`config.mk`:
```
export PLATFORM = ihp-sg13g2
export DESIGN_NAME = fetch_mem_sequencer_flat
export DESIGN_NICKNAME = d
export VERILOG_FILES = /design/src/rtl/fetch_mem_sequencer_pkg.sv /design/src/rtl/fetch_mem_sequencer_if.sv /design/src/rtl/fetch_mem_sequencer_timer.sv /design/src/rtl/fetch_mem_sequencer.sv /design/src/flat_wrapper.sv
export SDC_FILE = /design/constraint.sdc
export NUM_CORES = 1
export LEC_CHECK = 0
export BUFFER_PORTS_ARGS = -buffer_cell sg13g2_buf_4
export CORE_MARGIN = 17
export CORE_UTILIZATION = 52
export CTS_BUF_LIST = sg13g2_buf_8
export DETAILED_ROUTE_END_ITERATION = 8
export GPL_TIMING_DRIVEN = 1
export PLACE_DENSITY = 0.82
export SETUP_SLACK_MARGIN = 0.4
export SYNTH_ARGS = -nofsm -noshare
export SYNTH_HDL_FRONTEND = slang
export SYNTH_SLANG_ARGS = --single-unit
```
`constraint.sdc`:
```
create_clock -name clk -period 2 [get_ports clk]
set_clock_uncertainty 0.1 [all_clocks]
set_input_delay 0.4 -clock clk [delete_from_list [all_inputs] [get_ports clk]]
set_output_delay 0.4 -clock clk [all_outputs]
set_load 0.05 [all_outputs]
```
`src/rtl/fetch_mem_sequencer_pkg.sv`:
```
// Shared types and default sizing for the fetch/memory sequencer.
package fetch_mem_pkg;

    localparam int          DEF_ADDR_W   = 32;
    localparam int          DEF_DATA_W   = 32;
    localparam int unsigned DEF_RESET_PC = 0;
    localparam int unsigned DEF_PC_STEP  = 1;
    localparam int          DEF_TIMEOUT  = 15;

    typedef enum logic [2:0] {
        ST_IDLE  = 3'd0,
        ST_FETCH = 3'd1,
        ST_EXEC  = 3'd2,
        ST_MEM   = 3'd3,
        ST_ERR   = 3'd4
    } seq_state_e;

endpackage

```
`src/rtl/fetch_mem_sequencer_if.sv`:
```
// Unified instruction/data memory port: sequencer is master, memory is slave.
interface fetch_mem_sequencer_if #(
    parameter int ADDR_W = fetch_mem_pkg::DEF_ADDR_W,
    parameter int DATA_W = fetch_mem_pkg::DEF_DATA_W
);
    logic              mem_req;
    logic              mem_we;
    logic [ADDR_W-1:0] mem_addr;
    logic [DATA_W-1:0] mem_wdata;
    logic [DATA_W-1:0] mem_rdata;
    logic              mem_ack;

    modport master (
        output mem_req, mem_we, mem_addr, mem_wdata,
        input  mem_rdata, mem_ack
    );

    modport slave (
        input  mem_req, mem_we, mem_addr, mem_wdata,
        output mem_rdata, mem_ack
    );
endinterface

```
`src/rtl/fetch_mem_sequencer_timer.sv`:
```
// Wait-state counter for one memory access; tc flags the last allowed cycle.
module mem_wait_timer
    import fetch_mem_pkg::*;
#(
    parameter int TIMEOUT = DEF_TIMEOUT
) (
    input  logic clk,
    input  logic rst,
    input  logic clr_i,
    input  logic en_i,
    output logic tc_o
);
    localparam int CW = (TIMEOUT < 2) ? 1 : $clog2(TIMEOUT + 1);

    logic [CW-1:0] cnt_q;

    // Count cycles spent requesting without an ack; restart on each new access.
    always_ff @(posedge clk or negedge rst) begin
        if (!rst) begin
            cnt_q <= '0;
        end else if (clr_i) begin
            cnt_q <= '0;
        end else if (en_i) begin
            cnt_q <= cnt_q + CW'(1);
        end
    end

    // The cycle whose wait would make TIMEOUT unacknowledged cycles.
    assign tc_o = (cnt_q == CW'(TIMEOUT - 1));
endmodule

```
`src/rtl/fetch_mem_sequencer.sv`:
```
// Multicycle fetch / load-store sequencer owning PC, IR and MDR.
module fetch_mem_sequencer
    import fetch_mem_pkg::*;
#(
    parameter int          ADDR_W   = DEF_ADDR_W,
    parameter int          DATA_W   = DEF_DATA_W,
    parameter int unsigned RESET_PC = DEF_RESET_PC,
    parameter int unsigned PC_STEP  = DEF_PC_STEP,
    parameter int          TIMEOUT  = DEF_TIMEOUT
) (
    input  logic                  clk,
    input  logic                  rst,
    input  logic                  run,
    input  logic                  halt,
    input  logic                  branch_en,
    input  logic [ADDR_W-1:0]     branch_target,
    input  logic                  ls_req,
    input  logic                  ls_we,
    input  logic [ADDR_W-1:0]     ls_addr,
    input  logic [DATA_W-1:0]     ls_wdata,
    fetch_mem_sequencer_if.master mem,
    output logic [ADDR_W-1:0]     pc_out,
    output logic [DATA_W-1:0]     ir_out,
    output logic [DATA_W-1:0]     mdr_out,
    output logic                  ir_valid,
    output logic                  ls_done,
    output logic                  busy,
    output logic                  err
);
    seq_state_e        state_q, state_d;
    logic              req_q, req_d;
    logic              hs, tc, tmr_clr, tmr_en;
    logic [ADDR_W-1:0] pc_q, pc_d, ls_addr_q;
    logic [DATA_W-1:0] ir_q, mdr_q, ls_wdata_q;
    logic              ls_we_q, ir_valid_q, ls_done_q;

    // An ack only counts while we are actually requesting.
    assign hs = req_q & mem.mem_ack;

    // Request is held through the access and dropped for one cycle after
    // every ack, so back-to-back accesses always show a low cycle.
    assign req_d = ((state_d == ST_FETCH) || (state_d == ST_MEM)) && !hs;

    assign tmr_clr = (state_d != state_q) &&
                     ((state_d == ST_FETCH) || (state_d == ST_MEM));
    assign tmr_en  = req_q && !mem.mem_ack;

    mem_wait_timer #(
        .TIMEOUT (TIMEOUT)
    ) u_timer (
        .clk   (clk),
        .rst   (rst),
        .clr_i (tmr_clr),
        .en_i  (tmr_en),
        .tc_o  (tc)
    );

    // State register.
    always_ff @(posedge clk or negedge rst) begin
        if (!rst) state_q <= ST_IDLE;
        else      state_q <= state_d;
    end

    // Next-state: boundaries after EXEC/MEM honour halt and run; ERR only exits via reset.
    always_comb begin
        state_d = state_q;
        unique case (state_q)
            ST_IDLE:  if (run && !halt) state_d = ST_FETCH;
            ST_FETCH: begin
                if (hs)              state_d = ST_EXEC;
                else if (req_q && tc) state_d = ST_ERR;
            end
            ST_EXEC: begin
                if (ls_req)            state_d = ST_MEM;
                else if (halt || !run) state_d = ST_IDLE;
                else                   state_d = ST_FETCH;
            end
            ST_MEM: begin
                if (hs)               state_d = (halt || !run) ? ST_IDLE : ST_FETCH;
                else if (req_q && tc) state_d = ST_ERR;
            end
            ST_ERR:  state_d = ST_ERR;
            default: state_d = ST_IDLE;
        endcase
    end

    // Bus and status outputs decoded from state and registers only.
    always_comb begin
        mem.mem_req   = req_q;
        mem.mem_we    = 1'b0;
        mem.mem_addr  = '0;
        mem.mem_wdata = '0;
        if (req_q) begin
            if (state_q == ST_MEM) begin
                mem.mem_we    = ls_we_q;
                mem.mem_addr  = ls_addr_q;
                mem.mem_wdata = ls_wdata_q;
            end else begin
                mem.mem_addr  = pc_q;
            end
        end
        busy = (state_q == ST_FETCH) || (state_q == ST_EXEC) || (state_q == ST_MEM);
        err  = (state_q == ST_ERR);
    end

    // PC: step on fetch completion, a branch in EXEC overrides.
    always_comb begin
        pc_d = pc_q;
        if ((state_q == ST_FETCH) && hs)          pc_d = pc_q + ADDR_W'(PC_STEP);
        else if ((state_q == ST_EXEC) && branch_en) pc_d = branch_target;
    end

    // Datapath registers and one-cycle completion pulses.
    always_ff @(posedge clk or negedge rst) begin
        if (!rst) begin
            pc_q       <= ADDR_W'(RESET_PC);
            req_q      <= 1'b0;
            ir_q       <= '0;
            mdr_q      <= '0;
            ls_we_q    <= 1'b0;
            ls_addr_q  <= '0;
            ls_wdata_q <= '0;
            ir_valid_q <= 1'b0;
            ls_done_q  <= 1'b0;
        end else begin
            pc_q       <= pc_d;
            req_q      <= req_d;
            ir_valid_q <= (state_q == ST_FETCH) && hs;
            ls_done_q  <= (state_q == ST_MEM) && hs;
            if ((state_q == ST_FETCH) && hs) ir_q <= mem.mem_rdata;
            if ((state_q == ST_EXEC) && ls_req) begin
                ls_we_q    <= ls_we;
                ls_addr_q  <= ls_addr;
                ls_wdata_q <= ls_wdata;
            end
            if ((state_q == ST_MEM) && hs && !ls_we_q) mdr_q <= mem.mem_rdata;
        end
    end

    assign pc_out   = pc_q;
    assign ir_out   = ir_q;
    assign mdr_out  = mdr_q;
    assign ir_valid = ir_valid_q;
    assign ls_done  = ls_done_q;
endmodule

```
`src/flat_wrapper.sv`:
```
// flat-port wrapper written by rule: the top's interface ports become plain ports
module fetch_mem_sequencer_flat import fetch_mem_pkg::*;
#(
    parameter int          ADDR_W   = DEF_ADDR_W,
    parameter int          DATA_W   = DEF_DATA_W,
    parameter int unsigned RESET_PC = DEF_RESET_PC,
    parameter int unsigned PC_STEP  = DEF_PC_STEP,
    parameter int          TIMEOUT  = DEF_TIMEOUT
)
  (clk, rst, run, halt, branch_en, branch_target, ls_req, ls_we, ls_addr, ls_wdata, pc_out, ir_out, mdr_out, ir_valid, ls_done, busy, err, mem_mem_req, mem_mem_we, mem_mem_addr, mem_mem_wdata, mem_mem_rdata, mem_mem_ack);
  fetch_mem_sequencer_if #(.ADDR_W(ADDR_W), .DATA_W(DATA_W)) mem_i ();
  input  logic clk;
  input  logic rst;
  input  logic run;
  input  logic halt;
  input  logic branch_en;
  input  logic [ADDR_W-1:0] branch_target;
  input  logic ls_req;
  input  logic ls_we;
  input  logic [ADDR_W-1:0] ls_addr;
  input  logic [DATA_W-1:0] ls_wdata;
  output logic [ADDR_W-1:0] pc_out;
  output logic [DATA_W-1:0] ir_out;
  output logic [DATA_W-1:0] mdr_out;
  output logic ir_valid;
  output logic ls_done;
  output logic busy;
  output logic err;
  output wire logic [$bits(mem_i.mem_req)-1:0] mem_mem_req;
  output wire logic [$bits(mem_i.mem_we)-1:0] mem_mem_we;
  output wire logic [$bits(mem_i.mem_addr)-1:0] mem_mem_addr;
  output wire logic [$bits(mem_i.mem_wdata)-1:0] mem_mem_wdata;
  input wire logic [$bits(mem_i.mem_rdata)-1:0] mem_mem_rdata;
  input wire logic [$bits(mem_i.mem_ack)-1:0] mem_mem_ack;
  assign mem_mem_req = mem_i.mem_req;
  assign mem_mem_we = mem_i.mem_we;
  assign mem_mem_addr = mem_i.mem_addr;
  assign mem_mem_wdata = mem_i.mem_wdata;
  assign mem_i.mem_rdata = mem_mem_rdata;
  assign mem_i.mem_ack = mem_mem_ack;
  fetch_mem_sequencer #(.ADDR_W(ADDR_W), .DATA_W(DATA_W), .RESET_PC(RESET_PC), .PC_STEP(PC_STEP), .TIMEOUT(TIMEOUT)) u_core (.clk(clk), .rst(rst), .run(run), .halt(halt), .branch_en(branch_en), .branch_target(branch_target), .ls_req(ls_req), .ls_we(ls_we), .ls_addr(ls_addr), .ls_wdata(ls_wdata), .mem(mem_i), .pc_out(pc_out), .ir_out(ir_out), .mdr_out(mdr_out), .ir_valid(ir_valid), .ls_done(ls_done), .busy(busy), .err(err));
endmodule
```
`ihp-sg13g2_excerpts/config.mk`:
```
# Excerpt of ihp-sg13g2/config.mk
# The design's config.mk overrides what is set with ?=.
export DONT_USE_CELLS += \
sg13g2_lgcp_1 \
sg13g2_sighold \
sg13g2_slgcp_1 \
sg13g2_dfrbp_2
export CORE_MARGIN ?= 17.5
export PLACE_DENSITY ?= 0.65
export MIN_ROUTING_LAYER    ?= Metal2
export MAX_ROUTING_LAYER    ?= Metal5
```
`ihp-sg13g2_excerpts/tech.lef`:
```
# Excerpt of ihp-sg13g2/lef/sg13g2_tech.lef
LAYER Metal2
  TYPE ROUTING ;
  DIRECTION VERTICAL ;
  PITCH 0.48 ;
  WIDTH 0.20 ;
END Metal2
LAYER Metal3
  TYPE ROUTING ;
  DIRECTION HORIZONTAL ;
  PITCH 0.42 ;
  WIDTH 0.20 ;
END Metal3
LAYER Metal4
  TYPE ROUTING ;
  DIRECTION VERTICAL ;
  PITCH 0.48 ;
  WIDTH 0.20 ;
END Metal4
LAYER Metal5
  TYPE ROUTING ;
  DIRECTION HORIZONTAL ;
  PITCH 0.42 ;
  WIDTH 0.20 ;
END Metal5
# Excerpt of ihp-sg13g2/lef/sg13g2_stdcell.lef
SITE CoreSite
  CLASS CORE ;
  SIZE 0.48 BY 3.78 ;
END CoreSite
```
`ihp-sg13g2_excerpts/setRC.tcl`:
```
# Excerpt of ihp-sg13g2/setRC.tcl
# kohm/um and pF/um, for estimates until the routed wires are extracted.
set_layer_rc -layer Metal2 -resistance 2.53519E-03 -capacitance 1.69121E-04
set_layer_rc -layer Metal3 -resistance 1.54329E-03 -capacitance 1.82832E-04
set_layer_rc -layer Metal4 -resistance 6.31424E-04 -capacitance 1.66454E-04
set_layer_rc -layer Metal5 -resistance 6.84051E-04 -capacitance 8.57431E-05
set_wire_rc -signal -resistance 2.07259E-03 -capacitance 1.73072E-04
set_wire_rc -clock -resistance 2.48603E-03 -capacitance 1.44812E-04
```
`ihp-sg13g2_excerpts/cells.lib`:
```
/* An excerpt, not the whole library; the values are those that the flow read. It holds, for a
   selection of cell families, the type with the most total area after synthesis of run 1. It also
   covers part of the worst setup path after layout of run 1. Some of that path's arcs have their
   delay table, in full. The other tables are samples, cut to their first index points. Other cells,
   attributes and tables are omitted. */
/* ihp-sg13g2/lib/sg13g2_stdcell_typ_1p20V_25C.lib */
library (sg13g2_stdcell_typ_1p20V_25C) {
  delay_model : table_lookup;
  capacitive_load_unit (1,pf);
  leakage_power_unit : "1pW";
  time_unit : "1ns";
  voltage_unit : "1V";
  input_threshold_pct_fall : 50;
  input_threshold_pct_rise : 50;
  nom_temperature : 25;
  nom_voltage : 1.2;
  output_threshold_pct_fall : 50;
  output_threshold_pct_rise : 50;
  slew_lower_threshold_pct_fall : 20;
  slew_lower_threshold_pct_rise : 20;
  slew_upper_threshold_pct_fall : 80;
  slew_upper_threshold_pct_rise : 80;
  operating_conditions (sg13g2_stdcell_typ_1p20V_25C) {
    process : 1;
    temperature : 25;
    voltage : 1.2;
  }
  power_lut_template (POWER_7x7ds1) {
    variable_1 : input_transition_time;
    variable_2 : total_output_net_capacitance;
  }
  lu_table_template (TIMING_DELAY_7x7ds1) {
    variable_1 : input_net_transition;
    variable_2 : total_output_net_capacitance;
  }
  power_lut_template (passive_POWER_7x1ds1) {
    variable_1 : input_transition_time;
  }
  cell (sg13g2_a21oi_1) {
    area : 9.072;
    cell_leakage_power : 114.477;
    pin (Y) {
      direction : "output";
      function : "!((A1*A2)+B1)";
    }
    pin (A1) {
      direction : "input";
      capacitance : 0.00301392;
    }
    pin (A2) {
      direction : "input";
      capacitance : 0.00304949;
    }
    pin (B1) {
      direction : "input";
      capacitance : 0.00287829;
    }
  }
  cell (sg13g2_and2_1) {
    area : 9.072;
    cell_leakage_power : 137.61;
    pin (X) {
      direction : "output";
      function : "(A*B)";
      timing () {
        related_pin : "B";
        timing_sense : positive_unate;
        timing_type : combinational;
        cell_rise (TIMING_DELAY_7x7ds1) {
          index_1 ("0.0186, 0.0966, 0.174, 0.3294, 0.6408, 1.263, 2.5074");
          index_2 ("0.001, 0.0234, 0.039, 0.0648, 0.108, 0.18, 0.3");
          values ( \
            "0.0708644, 0.139707, 0.183297, 0.254913, 0.374553, 0.573992, 0.906072", \
            "0.101782, 0.171414, 0.21506, 0.286705, 0.406499, 0.60576, 0.938076", \
            "0.12286, 0.19369, 0.237393, 0.309169, 0.428788, 0.628273, 0.960245", \
            "0.153264, 0.226618, 0.270243, 0.341977, 0.461873, 0.661303, 0.993491", \
            "0.194895, 0.275986, 0.319144, 0.390797, 0.510158, 0.709518, 1.04161", \
            "0.249501, 0.343695, 0.388548, 0.460117, 0.57928, 0.778562, 1.11102", \
            "0.321032, 0.436225, 0.485923, 0.559083, 0.679413, 0.879465, 1.2122" \
          );
        }
      }
    }
    pin (A) {
      direction : "input";
      capacitance : 0.00254256;
    }
    pin (B) {
      direction : "input";
      capacitance : 0.00253612;
    }
  }
  cell (sg13g2_dfrbpq_1) {
    area : 48.9888;
    cell_leakage_power : 510.516;
    pin (Q) {
      direction : "output";
      function : "IQ";
    }
    pin (CLK) {
      direction : "input";
      capacitance : 0.00276968;
      internal_power () {
        rise_power (passive_POWER_7x1ds1) {
          index_1 ("0.0186, 0.0966");
          values ( \
            "0.0110468, 0.0106605" \
          );
        }
      }
    }
    pin (D) {
      direction : "input";
      capacitance : 0.00141962;
    }
    pin (RESET_B) {
      direction : "input";
      capacitance : 0.00508666;
    }
    ff (IQ,IQN) {
      clear : "RESET_B'";
      clocked_on : "CLK";
      next_state : "D";
    }
  }
  cell (sg13g2_mux2_1) {
    area : 18.144;
    cell_leakage_power : 246.339;
    pin (X) {
      direction : "output";
      function : "(!S*A0)+(S*A1)";
      internal_power () {
        related_pin : "S";
        rise_power (POWER_7x7ds1) {
          index_1 ("0.0186, 0.0966");
          index_2 ("0.001, 0.0234");
          values ( \
            "0.00907677, 0.00945737", \
            "0.00898543, 0.00934673" \
          );
        }
      }
    }
    pin (A0) {
      direction : "input";
      capacitance : 0.00278055;
    }
    pin (A1) {
      direction : "input";
      capacitance : 0.00288461;
    }
    pin (S) {
      direction : "input";
      capacitance : 0.00505031;
    }
  }
  cell (sg13g2_nand3_1) {
    area : 9.072;
    cell_leakage_power : 87.1848;
    pin (Y) {
      direction : "output";
      function : "!(A*B*C)";
    }
    pin (A) {
      direction : "input";
      capacitance : 0.00287977;
    }
    pin (B) {
      direction : "input";
      capacitance : 0.00300949;
    }
    pin (C) {
      direction : "input";
      capacitance : 0.00297917;
    }
  }
  cell (sg13g2_nor2b_2) {
    area : 12.7008;
    pin (Y) {
      direction : "output";
      function : "!(A+!B_N)";
      timing () {
        related_pin : "B_N";
        timing_sense : positive_unate;
        timing_type : combinational;
        cell_rise (TIMING_DELAY_7x7ds1) {
          index_1 ("0.0186, 0.0966, 0.174, 0.3294, 0.6408, 1.263, 2.5074");
          index_2 ("0.001, 0.0468, 0.078, 0.1296, 0.216, 0.36, 0.6");
          values ( \
            "0.0785573, 0.213982, 0.30378, 0.452294, 0.700361, 1.11411, 1.80351", \
            "0.116584, 0.252127, 0.34221, 0.490906, 0.739416, 1.15316, 1.84362", \
            "0.14183, 0.278166, 0.368214, 0.51686, 0.765546, 1.17908, 1.86885", \
            "0.178896, 0.316831, 0.406917, 0.555457, 0.803968, 1.21797, 1.90772", \
            "0.230183, 0.372619, 0.462722, 0.611102, 0.859727, 1.27363, 1.96328", \
            "0.299348, 0.451771, 0.541562, 0.690273, 0.938432, 1.35275, 2.04218", \
            "0.39223, 0.563752, 0.653312, 0.801278, 1.05065, 1.46385, 2.15312" \
          );
        }
      }
    }
    pin (A) {
      direction : "input";
      capacitance : 0.00567165;
    }
    pin (B_N) {
      direction : "input";
      capacitance : 0.00268047;
    }
  }
}
```
Word-level counts from Yosys, hierarchy flattened:

Cells that the tools add are included.

* flip-flop bits (word level): 171
* bits in latches: 0
* RAM bits: 0
* bits in read-only memories: 0
* output and inout port bits: 166
* memories kept: 0

* add/sub/neg operators: 2
* multiply operators: 0
* div/mod/pow operators: 0
* magnitude comparators: 0
* equal/unequal tests: 8
* shift operators: 0
* mux-type cells: 17
* bitwise gates (word level): 1
* reductions and logical operators: 22

Operator list (count)
* 2-to-1 mux 32 bit: 6
* adder 32 x 1 -> 32 bit, second input constant: 1
* 2-to-1 mux 3 bit: 5
* one-hot mux 3 bit (5 select lines): 1
* logical AND 1 bit: 10
* equality test 3 x 2 -> 1 bit, second input constant: 3
* 2-to-1 mux 4 bit: 2
* equality test 3 x 1 -> 1 bit, second input constant: 2
* logical NOT 1 bit: 5
* adder 4 x 1 -> 4 bit, second input constant: 1
* equality test 4 bit, second input constant: 1
* logical OR 1 bit: 4
* nonzero test 2 bit: 2
* equality test 3 bit, second input constant: 1
* logical NOT 3 bit: 1
* 2-to-1 mux 1 bit: 3
* inequality test 3 bit: 1
* bitwise AND 1 bit: 1

Longest topological paths before layout:

Gate-level depths: netlist of run 1.

* depth after elaboration: 9
* depth in mapped cells: 9

By module:

A second synthesis of run 1 with hierarchy kept.

* cell total of the unflattened synthesis: 696
* area total of the unflattened synthesis: 14716.0 um^2

Modules (own cells, without submodules)
* fetch_mem_sequencer: times used 1, cells an instance 679, area each 14385.8 um^2
* mem_wait_timer: times used 1, cells an instance 17, area each 330.2 um^2

Least setup slack after synthesis of run 1:

Ideal clock, no wire load.

* path type: register to output
* start: reg u_core.state_q[0]
* end: out mem_mem_addr[15]
* data arrival time: 1124 ps
* required time: 1500 ps
* path slack: 376 ps
* cell stages (with the launch flop): 8
* path buffers: 3
* path through: dfrbpq_1 -> nor2b_1 -> buf_2 -> nand2_1 -> buf_1 -> buf_1 -> nand2_1 -> a21oi_1

* cells in the longest elaborated chain, start to end: 3

RTL lines
* start: declaration: RTL line fetch_mem_sequencer.sv:30 `seq_state_e state_q, state_d;`
* start signal: assignment: RTL line fetch_mem_sequencer.sv:61 `else state_q <= state_d;`
* equality test 3 x 2 -> 1 bit: RTL line fetch_mem_sequencer.sv:94 `if (state_q == ST_MEM) begin`
* 2-to-1 mux 32 bit: RTL line fetch_mem_sequencer.sv:94
* 2-to-1 mux 32 bit: RTL line fetch_mem_sequencer.sv:93 `if (req_q) begin`
* end: declaration: RTL line flat_wrapper.sv:31 `output wire logic [$bits(mem_i.mem_addr)-1:0] mem_mem_addr;`

No other way between the ends.

Final worst setup path of run 1:

* start: reg u_core.state_q[0]
* end: out mem_mem_wdata[19]

* cells in the longest elaborated chain, start to end: 3

RTL lines
* equality test 3 x 2 -> 1 bit: RTL line fetch_mem_sequencer.sv:94
* 2-to-1 mux 32 bit: RTL line fetch_mem_sequencer.sv:94
* 2-to-1 mux 32 bit: RTL line fetch_mem_sequencer.sv:93
* end: declaration: RTL line flat_wrapper.sv:32 `output wire logic [$bits(mem_i.mem_wdata)-1:0] mem_mem_wdata;`

No other way between the ends.

Use of the excerpt's cells after synthesis of run 1:

Instances and area
* dfrbpq_1: count 171, area 8377.1 um^2
* mux2_1: count 131, area 2376.9 um^2
* nand3_1: count 62, area 562.5 um^2
* and2_1: count 42, area 381.0 um^2
* a21oi_1: count 38, area 344.7 um^2
* types not in the excerpt (27): count 274, area 2452.5 um^2
* all cells: count 718, area 14494.7 um^2

Slew, load and delay along the final worst setup path of run 1:

Loads are pin plus wire capacitance. Wire resistance can move a delay away from a plain table lookup.

* path type: register to output
* launch clock arrival: 0.2971 ns

Arcs
* dfrbpq_2: timing arc CLK -> Q, edges rise -> rise, input wire delay 0.0000 ns, input slew 0.0258 ns, load capacitance 0.0069 pF, cell delay 0.1802 ns, output arrival 0.4772 ns
* nor2b_2: timing arc B_N -> Y, edges rise -> rise, input wire delay 0.0000 ns, input slew 0.0294 ns, load capacitance 0.0289 pF, cell delay 0.1660 ns, output arrival 0.6433 ns
* nand2_2: timing arc B -> Y, edges rise -> fall, input wire delay 0.0002 ns, input slew 0.1354 ns, load capacitance 0.0180 pF, cell delay 0.1092 ns, output arrival 0.7528 ns
* nor2_2: timing arc B -> Y, edges fall -> rise, input wire delay 0.0001 ns, input slew 0.0743 ns, load capacitance 0.0133 pF, cell delay 0.0882 ns, output arrival 0.8411 ns
* buf_8: timing arc A -> X, edges rise -> rise, input wire delay 0.0002 ns, input slew 0.0776 ns, load capacitance 0.0964 pF, cell delay 0.1207 ns, output arrival 0.9620 ns
* buf_16: timing arc A -> X, edges rise -> rise, input wire delay 0.0028 ns, input slew 0.0614 ns, load capacitance 0.0293 pF, cell delay 0.0822 ns, output arrival 1.0469 ns
* and2_1: timing arc B -> X, edges rise -> rise, input wire delay 0.0004 ns, input slew 0.0230 ns, load capacitance 0.0132 pF, cell delay 0.1099 ns, output arrival 1.1572 ns
* buf_8: timing arc A -> X, edges rise -> rise, input wire delay 0.0002 ns, input slew 0.0647 ns, load capacitance 0.0529 pF, cell delay 0.0984 ns, output arrival 1.2558 ns

* data arrival time: 1.2564 ns
* required time: 1.5000 ns
* path slack: 0.2436 ns

==> metrics.md, run 1 <==
| Metric | Value |
|---|---|
| Outcome | finished with violations |
| Max Root-Sink Buffers | 3 |
| Count leader, synth | dfrbpq_1 |
| Failing checks | max-fanout violations |
| FF+latch count, synth | 171 |
| Metal4 wire len | 1000 um |
| Die Y | 201.0 um |
| Total leakage power | 561.4 nW |
| Crit start category | flip-flop |
| Min Tclk post-route | 1.756 ns |
| Final Setup Violations | 0 |
| Post-Syn Instances | 718 |
| Chip Width | 201.0 um |
| Initial antenna violation count | 0 |
| Yosys top cell area share | 57.79% |
| Fin. Hold Viols | 0 |
| Initial Util | 53.54% |
| Sequential share of the synthesized area | 57.79% |
| Length of routed wiring on Metal2 | 20870 um |
| Post-route total power | 17.19 mW |
| DPL Wire Length | 29190 um |
| First-pass DRT Iterations | 4 |
| Crit path launch | u_core.state_q[0]$_DFF_PN0_ |
| Largest net degree at the start of global routing | 17 |
| Crit path cell chain | nor2b_2, nand2_2, nor2_2, buf_8, buf_16, and2_1, buf_8 |
| Fill cells | 920 |
| CTS root buffer | buf_8 |
| Via/cell ratio | 5.883 |
| Slowest-stage cell, CP | dfrbpq_2 |
| Critical Path Fanout Max | 8 |
| Final WL | 38880 um |
| Routed Metal3 length | 17000 um |
| CP dominant cell by count | buf_8 |
| Class of the worst hold path | primary input to flip-flop |
| Die area | 0.04038 mm^2 |
| Worst Setup Path Type | flip-flop to output port |
| PwrDens | 772.4 mW/mm^2 |
| Largest area contributor in the netlist | dfrbpq_1 |
| Peak Freq | 0.5693 GHz |
| Total track usage | 12.49% |
| Vias in the first global route | 7260 |
| Antenna-violating nets left | 0 |
| H-tree levels | 5 |
| Crit-path max cell delay | 0.18 ns |
| Pins over their fanout limit | 1 |
| Worst-path clk slew | 0.03 ns |
| RSZ-0062 raised after global routing | true |
| TritonCTS clock tree | built |
| Via count | 6824 |
| Net Count, Synth | 854 |
| Global route total overflow | 0 |
| Layout area overhead | 53.52% |
| Clock latency on the worst-skew pair | 0.30 ns |
| Final worst path period share | 87.82% |
| Slew Limit Fails | 0 |
| DR iter-0 viols | 455 |
| IO Port Bufs | 301 |
| ANT cells | 0 |
| Total I/O pin count | 302 |
| Syn Area/Cell | 20.19 um^2 |
| GPL Wtd Cong | 0.5873 |
| Max-cap violations | 0 |
| Yosys cell types | 32 |
| # hold bufs at CTS | 0 |
| Peak VDD IR | 22.88 mV |
| Share of cells above drive strength 1 | 43.02% |
| Synth warnings | 1 |
| Setup TNS Final | 0 ns |
| Layout Nets | 1287 |
| Prevailing post-synth register cell | dfrbpq_1 |
| Crit path arrival time | 1.26 ns |
| HP Start | branch_target[2] |
| Global-route wire length before repair | 56360 um |
| CTS Buf Count | 49 |
| Routed len/inst | 33.51 um |
| Rows | 43 |
| Residual DRC count | 0 |
| Slew @ Worst Pin | 0.3049 ns |
| CTS Sinks | 171 |
| Endpoint class of the critical path | output port |
| Largest cells by area after synthesis | dfrbpq_1 (58%), mux2_1 (16%), nand3_1 (3.9%) |
| Commonest cells in the netlist | dfrbpq_1 (171), mux2_1 (131), nand2_1 (65), nand3_1 (62), and2_1 (42) |
| Post-synthesis instance area | 0.01450 mm^2 |
| N_taps | 0 |
| Crit path required time | 1.50 ns |
| Core Box Area | 0.02707 mm^2 |
| RR Startpoint | u_core.state_q[0]$_DFF_PN0_ |
| Max-Slew Margin vs Limit | 87.84% |
-- metal layers --
metal | track usage, % | share of wire [%]
Metal4 | 0.6305 | 2.6
Metal2 | 31.02 | 54
Metal3 | 19.60 | 44
Metal5 | 0 | 0
-- where the power goes --
part	internal [mW]	switching, mW	total [mW]
Clock	1.81	1.04	2.85
Combinational	3.09	3.65	6.74
Sequential	6.78	0.821	7.60
-- cells by family after synthesis --
family	Yosys count	share of synthesized area, %
multiplexers	132	16.54
buffers and inverters	66	3.505
AO/OA/AOI/OAI	79	5.316
XOR/XNOR	8	0.8011
flip-flops	171	57.79
AND/OR/NAND/NOR	262	16.05
-- registers in the layout, indices dropped and copies added (netlist names) --
register              cells
u_core.ls_wdata_q        32
u_core.ls_addr_q         32
u_core.mdr_out           32
u_core.ls_we_q            1
u_core.u_timer.cnt_q      4
u_core.ir_out            32
u_core.state_q            3
u_core.mem.mem_req        1
u_core.pc_out            32
u_core.ir_valid           1
u_core.ls_done            1
-- layout by cell type, fill, tap and decap left out, types with 3 or more instances in the layout --
cell type and count:
buf_2 32, o21ai_1 20, dfrbpq_2 6, nor2b_1 3, xor2_1 6, buf_4 243
mux2_1 131, nor2_1 32, buf_1 71, buf_8 131, a21oi_1 6, nor4_1 3
a22oi_1 14, nor4_2 4, and2_1 37, nand3b_1 4, dfrbpq_1 165, inv_1 21
a21o_1 5, nand2b_1 11, nand2_1 35, a21oi_2 32, nand4_1 17, nor3_1 8
nand2_2 30, and2_2 5, nand3_1 62, buf_16 9
-- final timing paths --
path / endpoint / slack [ns] / depth (start not counted)
max: mem_mem_wdata[19] / 0.24 / 7
min: u_core.pc_out[2]$_DFFE_PN0P_ / 0.16 / 3
max reg2reg: u_core.mdr_out[16]$_DFFE_PN0P_ / 0.40 / 11
min reg2reg: u_core.ls_addr_q[10]$_DFFE_PN0P_ / 0.22 / 1
max in group asynchronous: u_core.mdr_out[16]$_DFFE_PN0P_ / 1.03 / 3
min in group asynchronous: u_core.ls_wdata_q[4]$_DFFE_PN0P_ / 0.22 / 1
-- timing repair --
| item | CTS | global route |
|---|---|---|
| gates resized for setup | 169 | 45 |
| pin swaps | 51 | 15 |
| endpoints found under the setup margin | 137 | 136 |
| setup buffers | 19 | 13 |
-- stage by stage --
stage | instance area (um^2) | std cells | hold slack, ns | setup WS [ns] | utilization, %
after global routing | 22250 | 1160 | 0.1337 | 0.1575 | 82.20
after CTS | 21870 | 1147 | 0.1401 | 0.2414 | 80.77
final | 22250 | 1160 | 0.1578 | 0.2436 | 82.20
after detailed placement | 19370 | 1068 | 0.2101 | 0.03392 | 71.55
after global placement | 19360 | 1067 | 0.2092 | 0.1439 | 71.52
after floorplan | 14650 | 718 | 0.1979 | 0.3791 | -
-- layout make-up --
type | count | area, um^2 | share of cell area, %
Clock buffer | 49 | 1156 | 5.194
Clock inverter | 11 | 59.88 | 0.2691
Inverter | 11 | 61.69 | 0.2772
Multi-Input combinational cell | 481 | 5913 | 26.57
Sequential cell | 171 | 8388 | 37.69
Timing Repair Buffer | 437 | 6675 | 30.00
-- critical path: cells and delay by family, from the launching register on --
kind / cells / cell delay [ns]
flops: 1 / 0.18
simple gates: 4 / 0.48
buf+inv: 3 / 0.30
Power figures use the tool's default switching activity.
==> inputs of run 2 (changes only) <==
PLACE_DENSITY = not set   (was 0.82)
PLACE_DENSITY_LB_ADDON = 0.12   (was not set)
==> run 2 against run 1 <==
Effect of this change: largest cell class unchanged; the flow still finishes with violations (max-fanout violations); setup slack improved by 0.0087 ns; critical path depth increased by 1; cell area decreased by 0.98%; non-clock buffer count decreased by 10; largest power group unchanged; final cell count decreased by 0.86%; via count increased by 3.6%; clock power about the same; global-route usage about the same; flip-flop and latch count unchanged; utilization decreased by 0.80 points.
==> metrics.md, run 2 (same netlist as run 1, synthesis figures left out) <==
| Metric | Value |
|---|---|
| Total track usage | 12.45% |
| PwrDens | 777.0 mW/mm^2 |
| Crit path required time | 1.50 ns |
| Post-route insts no fill | 1150 |
| Failing checks | max-fanout violations |
| Total leakage power | 571.9 nW |
| Final WL | 38880 um |
| RR Startpoint | u_core.state_q[0]$_DFF_PN0_ |
| Pins over their fanout limit | 1 |
| Layout area overhead | 52.02% |
| Initial antenna violation count | 0 |
| Fin. Hold Viols | 0 |
| Critical Path Fanout Max | 7 |
| Routed Metal3 length | 16930 um |
| N_taps | 0 |
| CTS root buffer | buf_8 |
| First-pass DRT Iterations | 4 |
| Global route total overflow | 0 |
| DPL Wire Length | 29840 um |
| Global-route wire length before repair | 56960 um |
| Residual DRC count | 0 |
| Endpoint class of the critical path | output port |
| Core Box Area | 0.02707 mm^2 |
| Placed Cells | 1065 |
| Die Y | 201.0 um |
| CTS Sinks | 171 |
| Class of the worst hold path | primary input to flip-flop |
| Antenna-violating nets left | 0 |
| H-tree levels | 5 |
| Peak VDD IR | 10.14 mV |
| Crit path arrival time | 1.25 ns |
| Crit start category | flip-flop |
| Largest net degree at the start of global routing | 17 |
| RSZ-0062 raised after global routing | true |
| Setup TNS Final | 0 ns |
| Max Root-Sink Buffers | 3 |
| Initial Util | 53.54% |
| Die area | 0.04038 mm^2 |
| TritonCTS clock tree | built |
| Max-Slew Margin vs Limit | 87.12% |
| Share of total power in the clock network | 16.6% |
| Min Tclk post-route | 1.748 ns |
| Max-cap violations | 0 |
| Metal4 wire len | 1098 um |
| Outcome | finished with violations |
| Layout Nets | 1277 |
| R2R setup slack | 0.48 ns |
| Commonest cells after routing, fill and taps aside | buf_4 (250), dfrbpq_1 (167), mux2_1 (131), buf_8 (124), buf_1 (65) |
| IO Port Bufs | 301 |
| Final worst path period share | 87.39% |
| DR iter-0 viols | 443 |
| Register Area | 0.008384 mm^2 |
| Vias in the first global route | 7605 |
| Reg power frac | 44.3% |
| Placed Area | 0.01937 mm^2 |
| Multi-input logic area | 0.005837 mm^2 |
| Worst setup path endpoint | mem_mem_wdata[8] |
| Sw Pwr | 5.466 mW |
| Total I/O pin count | 302 |
| # hold bufs at CTS | 0 |
| Via/cell ratio | 6.146 |
| Rows | 43 |
| Non-Filler Cell Area, Final | 0.02204 mm^2 |
| ANT cells | 0 |
| Clock latency on the worst-skew pair | 0.30 ns |
| Sw Ratio | 31.92% |
| FF-to-FF End | u_core.pc_out[16]$_DFFE_PN0P_ |
| Post-route total power | 17.12 mW |
| Via count | 7068 |
| HP Start | branch_target[2] |
| Slew Limit Fails | 0 |
| Share of cells above drive strength 1 | 41.30% |
| CTS Buf Count | 49 |
| Worst-path clk slew | 0.03 ns |
| Final Setup Violations | 0 |
| Crit path launch | u_core.state_q[0]$_DFF_PN0_ |
| Combinational share of power | 39.1% |
| Chip Width | 201.0 um |
| Utilization after layout | 81.40% |
| Commonest non-fill, non-tap cell in the layout | buf_4 |
| GPL Wtd Cong | 0.6109 |
| Fill cells | 937 |
| Slew @ Worst Pin | 0.3230 ns |
| Peak Freq | 0.5722 GHz |
| Length of routed wiring on Metal2 | 20850 um |
| Internal power | 11.66 mW |
| Worst Setup Path Type | flip-flop to output port |
| Routed len/inst | 33.81 um |
| Path depth of the worst reg2reg path | 10 |
-- run 2: changes by cell type in the layout (fill, tap and decap cells not counted), sizes merged --
cell / previous run / this run
buf: 486 / 476
-- run 2: worst max-delay path, stage by stage, from the launching register on --
cell	delay [ns]
dfrbpq_2	0.18
nor2b_2	0.13
nand2_2	0.08
nor2_2	0.08
buf_8	0.11
buf_16	0.08
buf_1	0.07
and2_1	0.11
buf_8	0.09
-- run 2: metal layers --
layer / vias to the layer above / GRT usage [%] / part of all wire, %
Metal1: 3500 / - / -
Metal2: 3382 / 31.32 / 54
Metal3: 186 / 19.52 / 44
Metal4: 0 / 0.2544 / 2.8
Metal5: - / 0 / 0
-- run 2: worst min path at each step --
stage,cells past startpoint,endpoint
global route,3,u_core.pc_out[2]$_DFFE_PN0P_
floorplan,1,u_core.ls_wdata_q[0]$_DFFE_PN0P_
global placement,1,u_core.ls_wdata_q[15]$_DFFE_PN0P_
CTS,3,u_core.pc_out[2]$_DFFE_PN0P_
finish,3,u_core.pc_out[2]$_DFFE_PN0P_
detailed placement,1,u_core.ls_wdata_q[21]$_DFFE_PN0P_
-- run 2: repair_timing --
action                                  in CTS  in global routing
endpoints found under the setup margin      97                110
resized for setup                          141                 31
setup buffers                                9                 16
pin swaps                                   30                 23
-- run 2: area by class of cell --
type	instances	share of cell area, %
Inverter	11	0.3047
Clock buffer	49	5.245
Multi-Input combinational cell	481	26.49
Timing Repair Buffer	427	29.64
Clock inverter	11	0.2717
Sequential cell	171	38.05
-- run 2: per-stage QoR --
step / worst slack [ns] / hold WS [ns]
2_1_floorplan: 0.3791 / 0.1979
3_3_place_gp: 0.3270 / 0.2073
3_5_place_dp: 0.2166 / 0.2106
4_1_cts: 0.2531 / 0.1478
5_1_grt: 0.1649 / 0.1485
6_report: 0.2523 / 0.1674
-- run 2: power by group through the flow --
stage	Sequential, mW	Combinational [mW]	Clock, mW
detailed placement	7.58	5.84	0
global route	7.71	7.01	3.01
floorplan	8.66	2.39	0
finish	7.59	6.70	2.84
global placement	7.54	5.72	0
CTS	7.57	6.54	2.85
